## config.mk

```make
export PLATFORM = ihp-sg13g2
export DESIGN_NAME = fifo_rd_packer_flat
export DESIGN_NICKNAME = d
export VERILOG_FILES = /design/src/rtl/fifo_pkg.sv /design/src/rtl/fifo_rd_packer_if.sv /design/src/rtl/fifo_flush_timer.sv /design/src/rtl/fifo_rd_packer.sv /design/src/flat_wrapper.sv
export SDC_FILE = /design/constraint.sdc
export NUM_CORES = 1
export LEC_CHECK = 0
export BUFFER_PORTS_ARGS = -buffer_cell sg13g2_buf_2
export CAP_MARGIN = 10
export CORE_MARGIN = 35
export CORE_UTILIZATION = 30
export CTS_BUF_LIST = sg13g2_buf_4 sg13g2_buf_8
export DETAILED_ROUTE_END_ITERATION = 16
export PLACE_DENSITY_LB_ADDON = 0.25
export RECOVER_POWER = 100
export SLEW_MARGIN = 20
export SYNTH_ARGS = -nofsm -noshare
export SYNTH_HDL_FRONTEND = slang
export SYNTH_HIERARCHICAL = 1
export SYNTH_SLANG_ARGS = --single-unit
export TNS_END_PERCENT = 1
```

## constraint.sdc

```tcl
create_clock -name rd_clk -period 1.98 [get_ports rd_clk]
set_clock_uncertainty 0.05 [all_clocks]
set_input_delay 0.099 -clock rd_clk [delete_from_list [all_inputs] [get_ports rd_clk]]
set_output_delay 0.099 -clock rd_clk [all_outputs]
set_load 0.1 [all_outputs]
```

## src/rtl/fifo_pkg.sv

```systemverilog
// Shared types and default parameters for the FIFO read packer.
package fifo_pkg;
  typedef enum logic {FILL = 1'b0, HOLD = 1'b1} state_e;

  localparam int DEF_WIDTH   = 8;
  localparam int DEF_BYTES   = 4;
  localparam int DEF_TIMEOUT = 16;
endpackage

```

## src/rtl/fifo_rd_packer_if.sv

```systemverilog
// FIFO read side plus packed-word valid/ready side of the read packer.
interface fifo_rd_packer_if #(
  parameter int WIDTH = fifo_pkg::DEF_WIDTH,
  parameter int BYTES = fifo_pkg::DEF_BYTES
);
  logic                   empty;
  logic [WIDTH-1:0]       rdata;
  logic                   rd_error;
  logic                   rd_en;
  logic [WIDTH*BYTES-1:0] out_data;
  logic [BYTES-1:0]       out_keep;
  logic                   out_valid;
  logic                   out_ready;
  logic                   underflow;

  modport master (
    input  empty, rdata, rd_error, out_ready,
    output rd_en, out_data, out_keep, out_valid, underflow
  );

  modport slave (
    output empty, rdata, rd_error, out_ready,
    input  rd_en, out_data, out_keep, out_valid, underflow
  );
endinterface

```

## src/rtl/fifo_flush_timer.sv

```systemverilog
// Idle counter that fires once TIMEOUT consecutive idle cycles have elapsed.
module fifo_flush_timer
  import fifo_pkg::*;
#(
  parameter int TIMEOUT = DEF_TIMEOUT
) (
  input  logic rd_clk,
  input  logic reset,
  input  logic clr_i,
  input  logic run_i,
  output logic expire_o
);
  localparam int TW = $clog2(TIMEOUT + 1);

  logic [TW-1:0] t_q, t_d;

  assign expire_o = run_i && (int'(t_q) == TIMEOUT - 1);

  // Non-idle cycles without a clear leave the count where it is.
  always_comb begin
    t_d = t_q;
    if (clr_i || expire_o) t_d = '0;
    else if (run_i)        t_d = t_q + TW'(1);
  end

  always_ff @(posedge rd_clk or posedge reset) begin
    if (reset) t_q <= '0;
    else       t_q <= t_d;
  end
endmodule

```

## src/rtl/fifo_rd_packer.sv

```systemverilog
// Packs BYTES consecutive FIFO bytes into one word behind a valid/ready handshake.
// Define FIFO_RD_PACKER_FLUSH_EN to emit partial words after TIMEOUT idle cycles.
module fifo_rd_packer
  import fifo_pkg::*;
#(
  parameter int WIDTH   = DEF_WIDTH,
  parameter int BYTES   = DEF_BYTES,
  parameter int TIMEOUT = DEF_TIMEOUT
) (
  input logic              rd_clk,
  input logic              reset,
  fifo_rd_packer_if.master bus
);
  localparam int CW = $clog2(BYTES + 1);
  localparam int LW = $clog2(BYTES);

  if (BYTES < 2 || (BYTES & (BYTES - 1)) != 0 || TIMEOUT < 1) begin : g_bad_cfg
    $error("fifo_rd_packer: BYTES must be a power of two >= 2 and TIMEOUT >= 1");
  end

  state_e                       state_q, state_d;
  logic [CW-1:0]                cnt_q, cnt_d;
  logic                         pend_q;
  logic [BYTES-1:0][WIDTH-1:0]  data_q, data_d;
  logic [BYTES-1:0]             keep_q, keep_d;
  logic                         uf_q, uf_d;
  logic                         rd_en, capture, flush;

  // Gating by reset keeps a read from escaping while the block is held in reset.
  assign rd_en   = !reset && (state_q == FILL) && !bus.empty &&
                   (int'(cnt_q) + int'(pend_q) < BYTES);
  assign capture = (state_q == FILL) && pend_q && !bus.rd_error;

`ifdef FIFO_RD_PACKER_FLUSH_EN
  logic idle;
  assign idle = (state_q == FILL) && (cnt_q != '0) && !pend_q && bus.empty;

  fifo_flush_timer #(.TIMEOUT(TIMEOUT)) u_flush_timer (
    .rd_clk   (rd_clk),
    .reset    (reset),
    .clr_i    (capture || (state_q != FILL) || (cnt_q == '0)),
    .run_i    (idle),
    .expire_o (flush)
  );
`else
  assign flush = 1'b0;
`endif

  always_comb begin
    state_d = state_q;
    cnt_d   = cnt_q;
    data_d  = data_q;
    keep_d  = keep_q;
    uf_d    = uf_q || (pend_q && bus.rd_error);
    case (state_q)
      FILL: begin
        if (capture) begin
          data_d[cnt_q[LW-1:0]] = bus.rdata;
          cnt_d                 = cnt_q + CW'(1);
          if (int'(cnt_q) == BYTES - 1) begin
            state_d = HOLD;
            keep_d  = '1;
          end
        end else if (flush) begin
          state_d = HOLD;
          for (int i = 0; i < BYTES; i++) keep_d[i] = (i < int'(cnt_q));
        end
      end
      HOLD: begin
        if (bus.out_ready) begin
          state_d = FILL;
          cnt_d   = '0;
          data_d  = '0;
          keep_d  = '0;
        end
      end
      default: state_d = FILL;
    endcase
  end

  always_ff @(posedge rd_clk or posedge reset) begin
    if (reset) begin
      state_q <= FILL;
      cnt_q   <= '0;
      pend_q  <= 1'b0;
      data_q  <= '0;
      keep_q  <= '0;
      uf_q    <= 1'b0;
    end else begin
      state_q <= state_d;
      cnt_q   <= cnt_d;
      pend_q  <= rd_en;
      data_q  <= data_d;
      keep_q  <= keep_d;
      uf_q    <= uf_d;
    end
  end

  assign bus.rd_en     = rd_en;
  assign bus.out_data  = data_q;
  assign bus.out_keep  = keep_q;
  assign bus.out_valid = (state_q == HOLD);
  assign bus.underflow = uf_q;
endmodule
```

## src/flat_wrapper.sv

```systemverilog
// flat-port wrapper written by rule: the top's interface ports become plain ports
module fifo_rd_packer_flat import fifo_pkg::*;
#(
  parameter int WIDTH   = DEF_WIDTH,
  parameter int BYTES   = DEF_BYTES,
  parameter int TIMEOUT = DEF_TIMEOUT
)
  (rd_clk, reset, bus_empty, bus_rdata, bus_rd_error, bus_out_ready, bus_rd_en, bus_out_data, bus_out_keep, bus_out_valid, bus_underflow);
  fifo_rd_packer_if #(.WIDTH(WIDTH), .BYTES(BYTES)) bus_i ();
  input logic rd_clk;
  input logic reset;
  input wire logic [$bits(bus_i.empty)-1:0] bus_empty;
  input wire logic [$bits(bus_i.rdata)-1:0] bus_rdata;
  input wire logic [$bits(bus_i.rd_error)-1:0] bus_rd_error;
  input wire logic [$bits(bus_i.out_ready)-1:0] bus_out_ready;
  output wire logic [$bits(bus_i.rd_en)-1:0] bus_rd_en;
  output wire logic [$bits(bus_i.out_data)-1:0] bus_out_data;
  output wire logic [$bits(bus_i.out_keep)-1:0] bus_out_keep;
  output wire logic [$bits(bus_i.out_valid)-1:0] bus_out_valid;
  output wire logic [$bits(bus_i.underflow)-1:0] bus_underflow;
  assign bus_i.empty = bus_empty;
  assign bus_i.rdata = bus_rdata;
  assign bus_i.rd_error = bus_rd_error;
  assign bus_i.out_ready = bus_out_ready;
  assign bus_rd_en = bus_i.rd_en;
  assign bus_out_data = bus_i.out_data;
  assign bus_out_keep = bus_i.out_keep;
  assign bus_out_valid = bus_i.out_valid;
  assign bus_underflow = bus_i.underflow;
  fifo_rd_packer #(.WIDTH(WIDTH), .BYTES(BYTES), .TIMEOUT(TIMEOUT)) u_core (.rd_clk(rd_clk), .reset(reset), .bus(bus_i));
endmodule
```

## After elaboration in Yosys (flattened, before gate mapping)

Cells that the tools add are included.

- Reductions and logical operators: 13
- Equality and inequality tests: 4
- Bitwise operators: 1
- Add/sub/neg operators: 2
- Order comparisons: 3
- Mux-type cells: 17

Operator list:

| operator | count |
|---|---|
| $mux 32 | 2 |
| $pmux 32 s2 | 1 |
| $bwmux 32 | 1 |
| $lt 32x4->1 const B | 1 |
| $demux 8 s2 | 1 |
| $mux 4 | 3 |
| $mux 8 | 1 |
| $pmux 4 s2 | 1 |
| $logic_and 1x1->1 | 7 |
| $mux 3 | 2 |
| $pmux 3 s2 | 1 |
| $add 3x1->4 | 1 |
| $ne 2x2->1 const B | 2 |
| $add 3x1->3 const B | 1 |
| $eq 3x3->1 const B | 1 |
| $logic_not 1->1 | 3 |
| $lt 2x3->1 const B | 1 |
| $mux 1 | 3 |
| $reduce_and 3->1 | 1 |
| $ge 2x1->1 const B | 1 |
| $ne 2x1->1 const B | 1 |
| $pmux 1 s2 | 1 |
| $reduce_and 2->1 | 1 |
| $logic_or 1x1->1 | 1 |
| $not 1->1 | 1 |

- Output and inout port bits: 39
- Register bits: 42
- Input port bits: 13

## Logic depth before layout (Yosys ltp)

Gate-level depths: netlist of the first run.

- Depth in word-level cells: 7
- Gate-level depth with buffers: 6
- Mapped depth without buffers: 3

## Worst setup path before layout of the first run

OpenSTA, ideal clock, no wires.

- Kind: register to register
- Start point: register u_core.state_q (netlist: u_core/bus.out_valid)
- End point: register u_core.pend_q
- Path buffers: 1
- Arrival: 1089 ps
- Cell stages (with the launch flop): 4
- Library setup time: 246 ps
- Required time: 1684 ps
- Setup slack: 596 ps
- Clock period less this slack: 1384 ps
- Cells stage by stage: dfrbpq_1 > buf_8 > nor4_1 > and2_1

- Longest elaborated chain between the ends: 4

RTL lines:

| item | RTL line | RTL |
|---|---|---|
| start, declared | fifo_rd_packer.sv:21 | `state_e state_q, state_d;` |
| start signal, assigned | fifo_rd_packer.sv:90 | `state_q <= state_d;` |
| $not 1->1 | fifo_rd_packer.sv:30 | `assign rd_en = !reset && (state_q == FILL) && !bus.empty &&` |
| $logic_and 1x1->1 (3 in a row) | fifo_rd_packer.sv:30 |  |
| via bus_rd_en | flat_wrapper.sv:16 | `output wire logic [$bits(bus_i.rd_en)-1:0] bus_rd_en;` |
| end signal, assigned | fifo_rd_packer.sv:92 | `pend_q <= rd_en;` |
| end, declared | fifo_rd_packer.sv:23 | `logic pend_q;` |

The timed path passes the listed nets, and every way through them passes these cells.
A chain may end at the register's enable or synchronous reset.

## Worst setup path in the final report of the first run

- Start point: register u_core.state_q (netlist: u_core/bus.out_valid)
- End point: output bus_rd_en

- Longest elaborated chain between the ends: 4

RTL lines:

| item | RTL line |
|---|---|
| $not 1->1 | fifo_rd_packer.sv:30 |
| $logic_and 1x1->1 (3 in a row) | fifo_rd_packer.sv:30 |
| end, declared | flat_wrapper.sv:16 |

No other way between the ends.

==> results_dict.tcl, run 1 <==
set metrics [dict create \
    outcome "completed" \
    portBuffers 51 \
    grt_max_degree 9 \
    synth_top_cell_by_area "dfrbpq_1" \
    hp-class "in -> reg" \
    taps 0 \
    postSynthAreaPerCell_sq_um 20.2 \
    crit_fanout 8 \
    clock-root-buffer "buf_4" \
    hold_buffers 0 \
    dpl.hpwl_mm 6.01 \
    worstPathArrival_ps 1250 \
    cts_buffer_depth 2 \
    nNetsFinal 238 \
    ys_warn_count 4 \
    final_util_pct 36.6 \
    gp_congestion 0.533 \
    setup_viol 0 \
    fp.dieH_microns 174 \
    min_period_ps 1400 \
    ys_ff_latch 39 \
    gr-max-usage-layer "Metal2" \
    drv_fanout 0 \
    final_antenna_net_count 0 \
    grt_pass1_wl_mm 10.7 \
    ys_types 20 \
    post_cts_resize_count 0 \
    cts.htree.levels 3 \
    leakagePower_nw 417 \
    r2r_start "u_core/bus.out_valid" \
    drv_cap 0 \
    tightestPinTransition_ps 607 \
    grt.total_usage_pct 3.32 \
    setup_ws_ps 577 \
    final_cell_mix "55 x buf_1, 39 x dfrbpq_1, 25 x and2_1" \
    vias 1305 \
    synth_nets 174 \
    fmax_mhz 713 \
    antenna_cells 0 \
    place_ws_ps 692 \
    hold_viol_final 0 \
    hold_start "bus_rdata[0]" \
    setup.worst_path.start "u_core/bus.out_valid" \
    tritoncts "built" \
    core_sq_um 10200 \
    synthCells 161 \
    powerDensity_nw_per_um2 977 \
    n_fill_cell 669 \
    wirelength_mm 7.35 \
    first_pass_iters 4 \
    ys_top_cells_by_area "dfrbpq_1 59%, mux2_1 13%, and2_1 7.0%" \
    netlist_area_sq_um 3250 \
    drc 0 \
    cp-end-kind "primary output" \
    rsz0062_at_grt "no" \
    grt_antenna_before_repair 0 \
    drt_iter0_drc 37 \
    dpl_cell_area_sq_um 3670 \
    grt_pass1_vias 1430 \
    post-cts-setup-buffers 0 \
    start_util_pct 31.9 \
    die_w_microns 174 \
    period_share_pct 70.9 \
    cts.sinks 39 \
    seq_area_frac_synth_pct 58.7 \
    area_delta_synth_final_pct 14.7 \
    grt.overflow.total 0 \
    layout_commonest_cell "buf_1" \
    clock_latency_ps 230 \
    cp-start-kind "flip-flop" \
    postLayoutCellArea_sq_um 3730 \
    metal4_usage_pct 0 \
    instances_no_fill 224 \
    numPlacedInstances 214 \
    cp.required_ps 1830 \
    netlist.area_leader.share_pct 58.7 \
    path_clk_slew_ps 40 \
    drv_slew 0 \
    routedWlPerCell_microns 32.8 \
    path_class "reg -> out" \
    use_metal3_pct 6.50 \
    fp-row-count 26 \
    slew_headroom_pct 75.8 \
    grt_use_metal2_pct 6.77 \
    dieArea_sq_um 30300 \
    cts_made_buffers 9 \
    vdd_drop_max_v 0.00384 \
    tns_ps 0 \
    vias_per_cell 5.83 \
    io_pins 52 \
    drive_gt1_share_pct 8.93 \
]
==> Yosys cell counts, drive strengths merged <==
cell / number
a21o: 1
and2: 25
and3: 1
buf: 13
dfrbpq: 39
inv: 3
mux2: 23
nand2: 15
nand2b: 3
nand3: 12
nand3b: 3
nand4: 2
nor2: 1
nor2b: 6
nor4: 1
o21ai: 12
xnor2: 1
==> state kept, by name, indices dropped and copies added, names as in the netlist <==
register,cells
u_core/bus.out_valid,1
u_core/pend_q,1
u_core/bus.out_keep,1
u_core/bus.out_data,32
u_core/cnt_q,3
u_core/bus.underflow,1
==> metal layers <==
layer	part of all wire (%)	routed length (microns)	vias to the layer above
Metal1	-	-	696
Metal2	46	3350	607
Metal3	54	4000	2
Metal4	0.068	5	0
Metal5	0	0	-
==> stage by stage <==
stage / hold WS (ps) / total power [mW]
2_1_floorplan: 148 / 3.05
3_3_place_gp: 236 / 3.42
3_5_place_dp: 231 / 3.42
4_1_cts: 8.00 / 3.77
5_1_grt: 7.03 / 3.79
6_report: 15.9 / 3.65
==> layout make-up <==
cell class	instances	area [sq um]	area share (%)
inverter	3	16.3	0.438
timing repair buffer	66	499	13.4
clock buffer	9	131	3.50
clock inverter	1	5.44	0.146
multi-input combinational	106	1170	31.4
sequential	39	1910	51.2
==> final timing paths <==
kind,cells past startpoint,slack (ps),to
hold reg to reg,1,240,u_core/bus.underflow
max in group asynchronous,4,1160,u_core/bus.out_data[18]
setup reg to reg,3,640,u_core/bus.out_data[7]
min in group asynchronous,2,200,u_core/bus.out_data[31]
hold / removal,3,20,u_core/bus.out_data[24]
setup / recovery,4,580,bus_rd_en
==> critical path: stages, from the launching register on <==
cell and delay (ps):
dfrbpq_1 190, buf_1 160, nor4_1 180, and2_1 140, buf_1 360
==> where the power goes <==
part	switching, mW	internal [mW]	total [mW]
clock	0.172	0.168	0.340
combinational	1.35	0.334	1.69
sequential	0.110	1.51	1.62
==> cells by family after synthesis <==
kind of cell	share of synthesized area (%)
xor+xnor	0.446
compound gates	3.74
flops	58.7
simple gates	19.1
mux	12.8
buf+inv	5.19
Note: power is estimated with default switching activity, not from simulation.
==> inputs of run 2 (changes only) <==
--- a/config.mk
+++ b/config.mk
@@ -5,6 +5,7 @@
 export SDC_FILE = /design/constraint.sdc
 export NUM_CORES = 1
 export LEC_CHECK = 0
+export ABC_AREA = 1
 export BUFFER_PORTS_ARGS = -buffer_cell sg13g2_buf_2
 export CAP_MARGIN = 10
 export CORE_MARGIN = 35
==> constraint.sdc (replaced) <==
create_clock -name rd_clk -period 1.2 [get_ports rd_clk]
set_clock_uncertainty 0.05 [all_clocks]
set_input_delay 0.06 -clock rd_clk [delete_from_list [all_inputs] [get_ports rd_clk]]
set_output_delay 0.06 -clock rd_clk [all_outputs]
set_load 0.1 [all_outputs]
==> results_dict.tcl, run 2 <==
set metrics [dict create \
    first_pass_iters 4 \
    synth_top_cell_by_area "dfrbpq_1" \
    grt_pass1_wl_mm 11.8 \
    grt.overflow.total 0 \
    core_sq_um 10800 \
    clock_latency_ps 230 \
    vias_per_cell 5.31 \
    rsz0062_at_grt "no" \
    hold_viol_final 0 \
    seq_area_frac_synth_pct 56.3 \
    netlist.area_leader.share_pct 56.3 \
    crit_slowest_cell "dlygate4sd3_1" \
    worstPathArrival_ps 1180 \
    path_clk_slew_ps 50 \
    vdd_drop_max_v 0.0192 \
    drc 0 \
    fp-row-count 27 \
    cp_num_buf_inv 2 \
    cts.sinks 39 \
    post-cts-setup-buffers 0 \
    io_pins 52 \
    outcome "completed" \
    grt_antenna_before_repair 0 \
    wirelength_mm 7.99 \
    area_delta_synth_final_pct 21.0 \
    hold_start "bus_rdata[5]" \
    worst_path_largest_cell_delay_ps 380 \
    crit_family "buffers and inverters" \
    setup_viol 0 \
    cts_made_buffers 9 \
    dpl.hpwl_mm 6.46 \
    slew_headroom_pct 82.6 \
    final_antenna_net_count 0 \
    vias 1634 \
    portBuffers 51 \
    cp-end-kind "flip-flop" \
    cp_cell_sequence "nand2_2 > inv_2 > a21oi_2 > dlygate4sd3_1" \
    grt_max_degree 9 \
    netlist_area_sq_um 3390 \
    antenna_cells 0 \
    n_fill_cell 734 \
    netlist_top_cells_count "80 x nand2_1, 39 x dfrbpq_1, 33 x nand3_1, 30 x nor2_1, 13 x nand2_2" \
    synth.most_common_cell "nand2_1" \
    taps 0 \
    ys_types 16 \
    fmax_mhz 898 \
    cts.htree.levels 3 \
    multi_input_area_sq_um 1310 \
    cp-start-kind "flip-flop" \
    tritoncts "built" \
    synth_nets 234 \
    clock-root-buffer "buf_4" \
    routedWlPerCell_microns 26.0 \
    crit_fanout 6 \
    fp.dieH_microns 176 \
    ys_top_cells_by_area "dfrbpq_1 56%, nand2_1 17%, nand3_1 8.8%" \
    final_cell_mix "81 x nand2_1, 63 x buf_1, 38 x dfrbpq_1" \
    layout_commonest_cell "nand2_1" \
    drt_iter0_drc 80 \
    tns_ps 0 \
    powerDensity_nw_per_um2 1340 \
    setup.worst_path.start "u_core/cnt_q[0]" \
    ys_warn_count 4 \
    drv_fanout 0 \
    die_w_microns 176 \
    period_share_pct 92.8 \
    gp_congestion 0.499 \
    largest_reg_flops 32 \
    path_class "reg -> reg" \
    synth_top_flop_cell "dfrbpq_1" \
    nNetsFinal 316 \
    drive_gt1_share_pct 13.0 \
    ys_ff_latch 39 \
    start_util_pct 31.3 \
    drv_slew 0 \
    synthCells 221 \
    min_period_ps 1110 \
    seq_area_sq_um 1910 \
    hp-class "in -> reg" \
    cp.required_ps 1270 \
    grt_pass1_vias 1711 \
    drv_cap 0 \
    cts_buffer_depth 2 \
    postLayoutCellArea_sq_um 4100 \
    leakagePower_nw 429 \
    dieArea_sq_um 31100 \
    postSynthAreaPerCell_sq_um 15.3 \
    tightestPinTransition_ps 437 \
    grt.total_usage_pct 3.54 \
    dpl_cell_area_sq_um 3940 \
    r2r_start "u_core/cnt_q[0]" \
]
## run 2: cell types whose count changed in the layout (fill, tap and decap cells not counted), moves of 4 or more
cell	before	now
nand2_2	0	12
and2_1	25	0
nand2_1	15	81
buf_1	55	63
o21ai_1	12	2
dlygate4sd3_1	0	4
nor2_1	1	30
nor2b_1	6	1
mux2_1	23	0
nand3_1	12	33
inv_1	4	14
## run 2: logic make-up after synthesis
| family | count (synthesis) | share of synthesized area (%) |
|---|---|---|
| DFF | 39 | 56.3 |
| and+or+nand+nor | 158 | 37.1 |
| buffers and inverters | 19 | 5.08 |
| AOI/OAI and AO/OA | 5 | 1.44 |
## run 2: final timing paths
kind                       slack (ps)  depth (start not counted)                      end
setup / recovery                   90                          4            u_core/pend_q
hold / removal                    100                          5  u_core/bus.out_data[13]
setup reg to reg                   90                          4            u_core/pend_q
hold reg to reg                   240                          2   u_core/bus.out_data[6]
max in group asynchronous         540                          4  u_core/bus.out_data[30]
min in group asynchronous         120                          2          u_core/cnt_q[1]
## run 2: power by group
part | internal (mW) | switching [mW] | total (mW)
logic | 0.394 | 2.01 | 2.40
clock network | 0.292 | 0.307 | 0.600
registers | 2.33 | 0.153 | 2.49
total | 3.02 | 2.47 | 5.49
## run 2: cell type report
type                            count  share of cell area, %
Clock buffer                        9                   3.18
Sequential cell                    39                   46.6
Multi-Input combinational cell    163                   31.9
Timing Repair Buffer               79                   15.5
Clock inverter                      7                  0.929
Inverter                           11                   1.81
## run 2: stage by stage
stage               total power [mW]  utilization (%)  worst slack [ps]  hold WS [ps]  std cells
floorplan                       4.49                -              7.22          83.8        221
global placement                5.03             36.4               170           170        288
detailed placement              5.05             36.4               147           169        288
CTS                             5.67             38.6              1.43          89.6        308
global route                    5.77             37.9              28.4           108        308
finish                          5.49             37.9              85.8           102        308
## run 2: layer usage
metal / GRT usage [%] / routed length, microns
Metal2: 8.62 / 4270
Metal3: 5.83 / 3660
Metal4: 0 / 62
Metal5: 0 / 0
## run 2: worst min-delay path, cell delays in order
cell and delay [ps]:
buf_2 60, nand2_1 90, nor2_1 50, nand3_1 50, nand2_1 50
## run 2: what timing repair did
item,in CTS,in global routing
endpoints found under the setup margin,0,5
resized for setup,0,3
hold buffers,4,0
hold endpoints to repair,3,0
==> inputs of run 3 (changes only) <==
--- a/config.mk
+++ b/config.mk
@@ -13,7 +13,8 @@
 export CTS_BUF_LIST = sg13g2_buf_4 sg13g2_buf_8
 export DETAILED_ROUTE_END_ITERATION = 16
 export PLACE_DENSITY_LB_ADDON = 0.25
-export RECOVER_POWER = 100
+export RECOVER_POWER = 25
+export REMOVE_ABC_BUFFERS = 1
 export SLEW_MARGIN = 20
 export SYNTH_ARGS = -nofsm -noshare
 export SYNTH_HDL_FRONTEND = slang
==> results_dict.tcl, run 3 (same netlist as run 2, synthesis figures left out) <==
set metrics [dict create \
    drv_cap 0 \
    slew_headroom_pct 82.6 \
    worstPathArrival_ps 1170 \
    cp-end-kind "flip-flop" \
    io_pins 52 \
    cts.htree.levels 3 \
    hold_viol_final 0 \
    setup.worst_path.start "u_core/bus.out_valid" \
    period_share_pct 92.4 \
    final_cell_mix "80 x nand2_1, 38 x dfrbpq_1, 33 x buf_1, 33 x nand3_1, 32 x buf_2" \
    drv_fanout 0 \
    power.internal_mw 3.08 \
    gp_congestion 0.516 \
    setup_viol 0 \
    drive_gt1_share_pct 21.5 \
    grt_pass1_vias 1725 \
    r2r_setup_slack_ps 90 \
    clock_latency_ps 230 \
    taps 0 \
    core_sq_um 10800 \
    rr_worst_depth 6 \
    tns_ps 0 \
    clock-root-buffer "buf_4" \
    grt_pass1_wl_mm 11.5 \
    layout_commonest_cell "nand2_1" \
    path_clk_slew_ps 40 \
    hp-class "in -> reg" \
    powerDensity_nw_per_um2 1330 \
    wirelength_mm 7.77 \
    hold_start "bus_rdata[6]" \
    cp-start-kind "flip-flop" \
    area_delta_synth_final_pct 22.5 \
    crit_fanout 7 \
    worstHoldEndpoint "u_core/bus.out_data[14]" \
    fp.dieH_microns 176 \
    drc 0 \
    antenna_cells 0 \
    grt_max_degree 9 \
    min_period_ps 1110 \
    grt.total_usage_pct 3.45 \
    path_class "reg -> reg" \
    die_w_microns 176 \
    switching_share_pct 44.3 \
    start_util_pct 31.3 \
    first_pass_iters 4 \
    tightestPinTransition_ps 436 \
    p_switching_mw 2.45 \
    drt_iter0_drc 37 \
    routedWlPerCell_microns 26.1 \
    dpl.hpwl_mm 6.23 \
    grt.overflow.total 0 \
    final_antenna_net_count 0 \
    setup_ws_ps 90.9 \
    nNetsFinal 312 \
    cp.required_ps 1270 \
    tritoncts "built" \
    post-cts-setup-buffers 0 \
    clkPwrFrac_pct 10.3 \
    cts_made_buffers 9 \
    drv_slew 0 \
    cts.sinks 39 \
    r2r_start "u_core/bus.out_valid" \
    leakagePower_nw 428 \
    grt_antenna_before_repair 0 \
    vias 1573 \
    vdd_drop_max_v 0.00755 \
    seqPwrFrac_pct 45.1 \
    fp-row-count 27 \
    fmax_mhz 902 \
    share_comb_of_total_power_pct 44.6 \
    place_ws_ps 101 \
    r2r-end "u_core/bus.out_data[30]" \
    outcome "completed" \
    largest_reg_flops 32 \
    rsz0062_at_grt "no" \
    portBuffers 51 \
    vias_per_cell 5.28 \
    dieArea_sq_um 31100 \
    hold_slack_ps 101 \
    cts_buffer_depth 2 \
    holdPathStages 5 \
]
## run 3: cell types whose count changed in the layout (fill, tap and decap cells not counted)
| cell | change |
|---|---|
| nand2_2 | +1 |
| nand2_1 | -1 |
| inv_1 | -4 |
| a21oi_2 | -1 |
| buf_1 | -30 |
| buf_8 | +5 |
| a21oi_1 | +1 |
| buf_2 | +21 |
| inv_2 | -2 |
## run 3: per-layer routing
| metal | track usage (%) | wire length [microns] | up-vias | share of wire [%] |
|---|---|---|---|---|
| Metal3 | 6.41 | 3960 | 9 | 51 |
| Metal2 | 7.48 | 3730 | 684 | 48 |
| Metal5 | 0 | 0 | - | 0 |
| Metal4 | 0 | 76 | 0 | 0.98 |
| Metal1 | - | - | 880 | - |
## run 3: cell type report
cell class / instances / area (sq um)
clock buffers: 9 / 131
clock inverters: 1 / 5.44
fillers: 732 / 6670
inverters: 11 / 70.8
multi-input cells: 163 / 1310
flip-flops and latches: 39 / 1910
repair buffers: 75 / 728
## run 3: repair_timing
item | CTS | global route
endpoints found under the setup margin | 1 | 1
hold buffers | 4 | 0
gates cloned | 0 | 0
gates resized for setup | 1 | 1
endpoints found under the hold margin | 3 | 0
## run 3: per-stage QoR
step,power (mW),std cells,utilization [%],instance area [sq um]
after floorplan,4.41,213,-,3290
after global placement,5.04,284,36.9,4000
after detailed placement,5.06,284,36.9,4000
after CTS,5.64,298,38.8,4200
after global routing,5.79,298,38.4,4150
final,5.52,298,38.4,4150
## run 3: worst max-delay path by stage
| stage | endpoint | depth (start not counted) | slack [ps] |
|---|---|---|---|
| 2_1_floorplan | u_core/pend_q | 3 | -610 |
| 3_3_place_gp | u_core/bus.out_data[17] | 6 | 160 |
| 3_5_place_dp | u_core/bus.out_data[18] | 6 | 100 |
| 4_1_cts | bus_rd_en | 4 | 50 |
| 5_1_grt | bus_rd_en | 4 | 2 |
| 6_report | u_core/bus.out_data[30] | 6 | 90 |
## run 3: critical path, stage by stage, from the launching register on
cell and delay (ps):
dfrbpq_1 220, inv_1 130, buf_1 150, nand2_1 160, nor2_1 90, nand3_1 140, nand2_1 60
## run 3: power by group through the flow
| stage | clock [mW] | sequential, mW | combinational [mW] |
|---|---|---|---|
| floorplan | 0 | 3.86 | 0.551 |
| global placement | 0 | 2.52 | 2.52 |
| detailed placement | 0 | 2.52 | 2.54 |
| CTS | 0.584 | 2.50 | 2.55 |
| global route | 0.633 | 2.53 | 2.62 |
| finish | 0.569 | 2.49 | 2.46 |
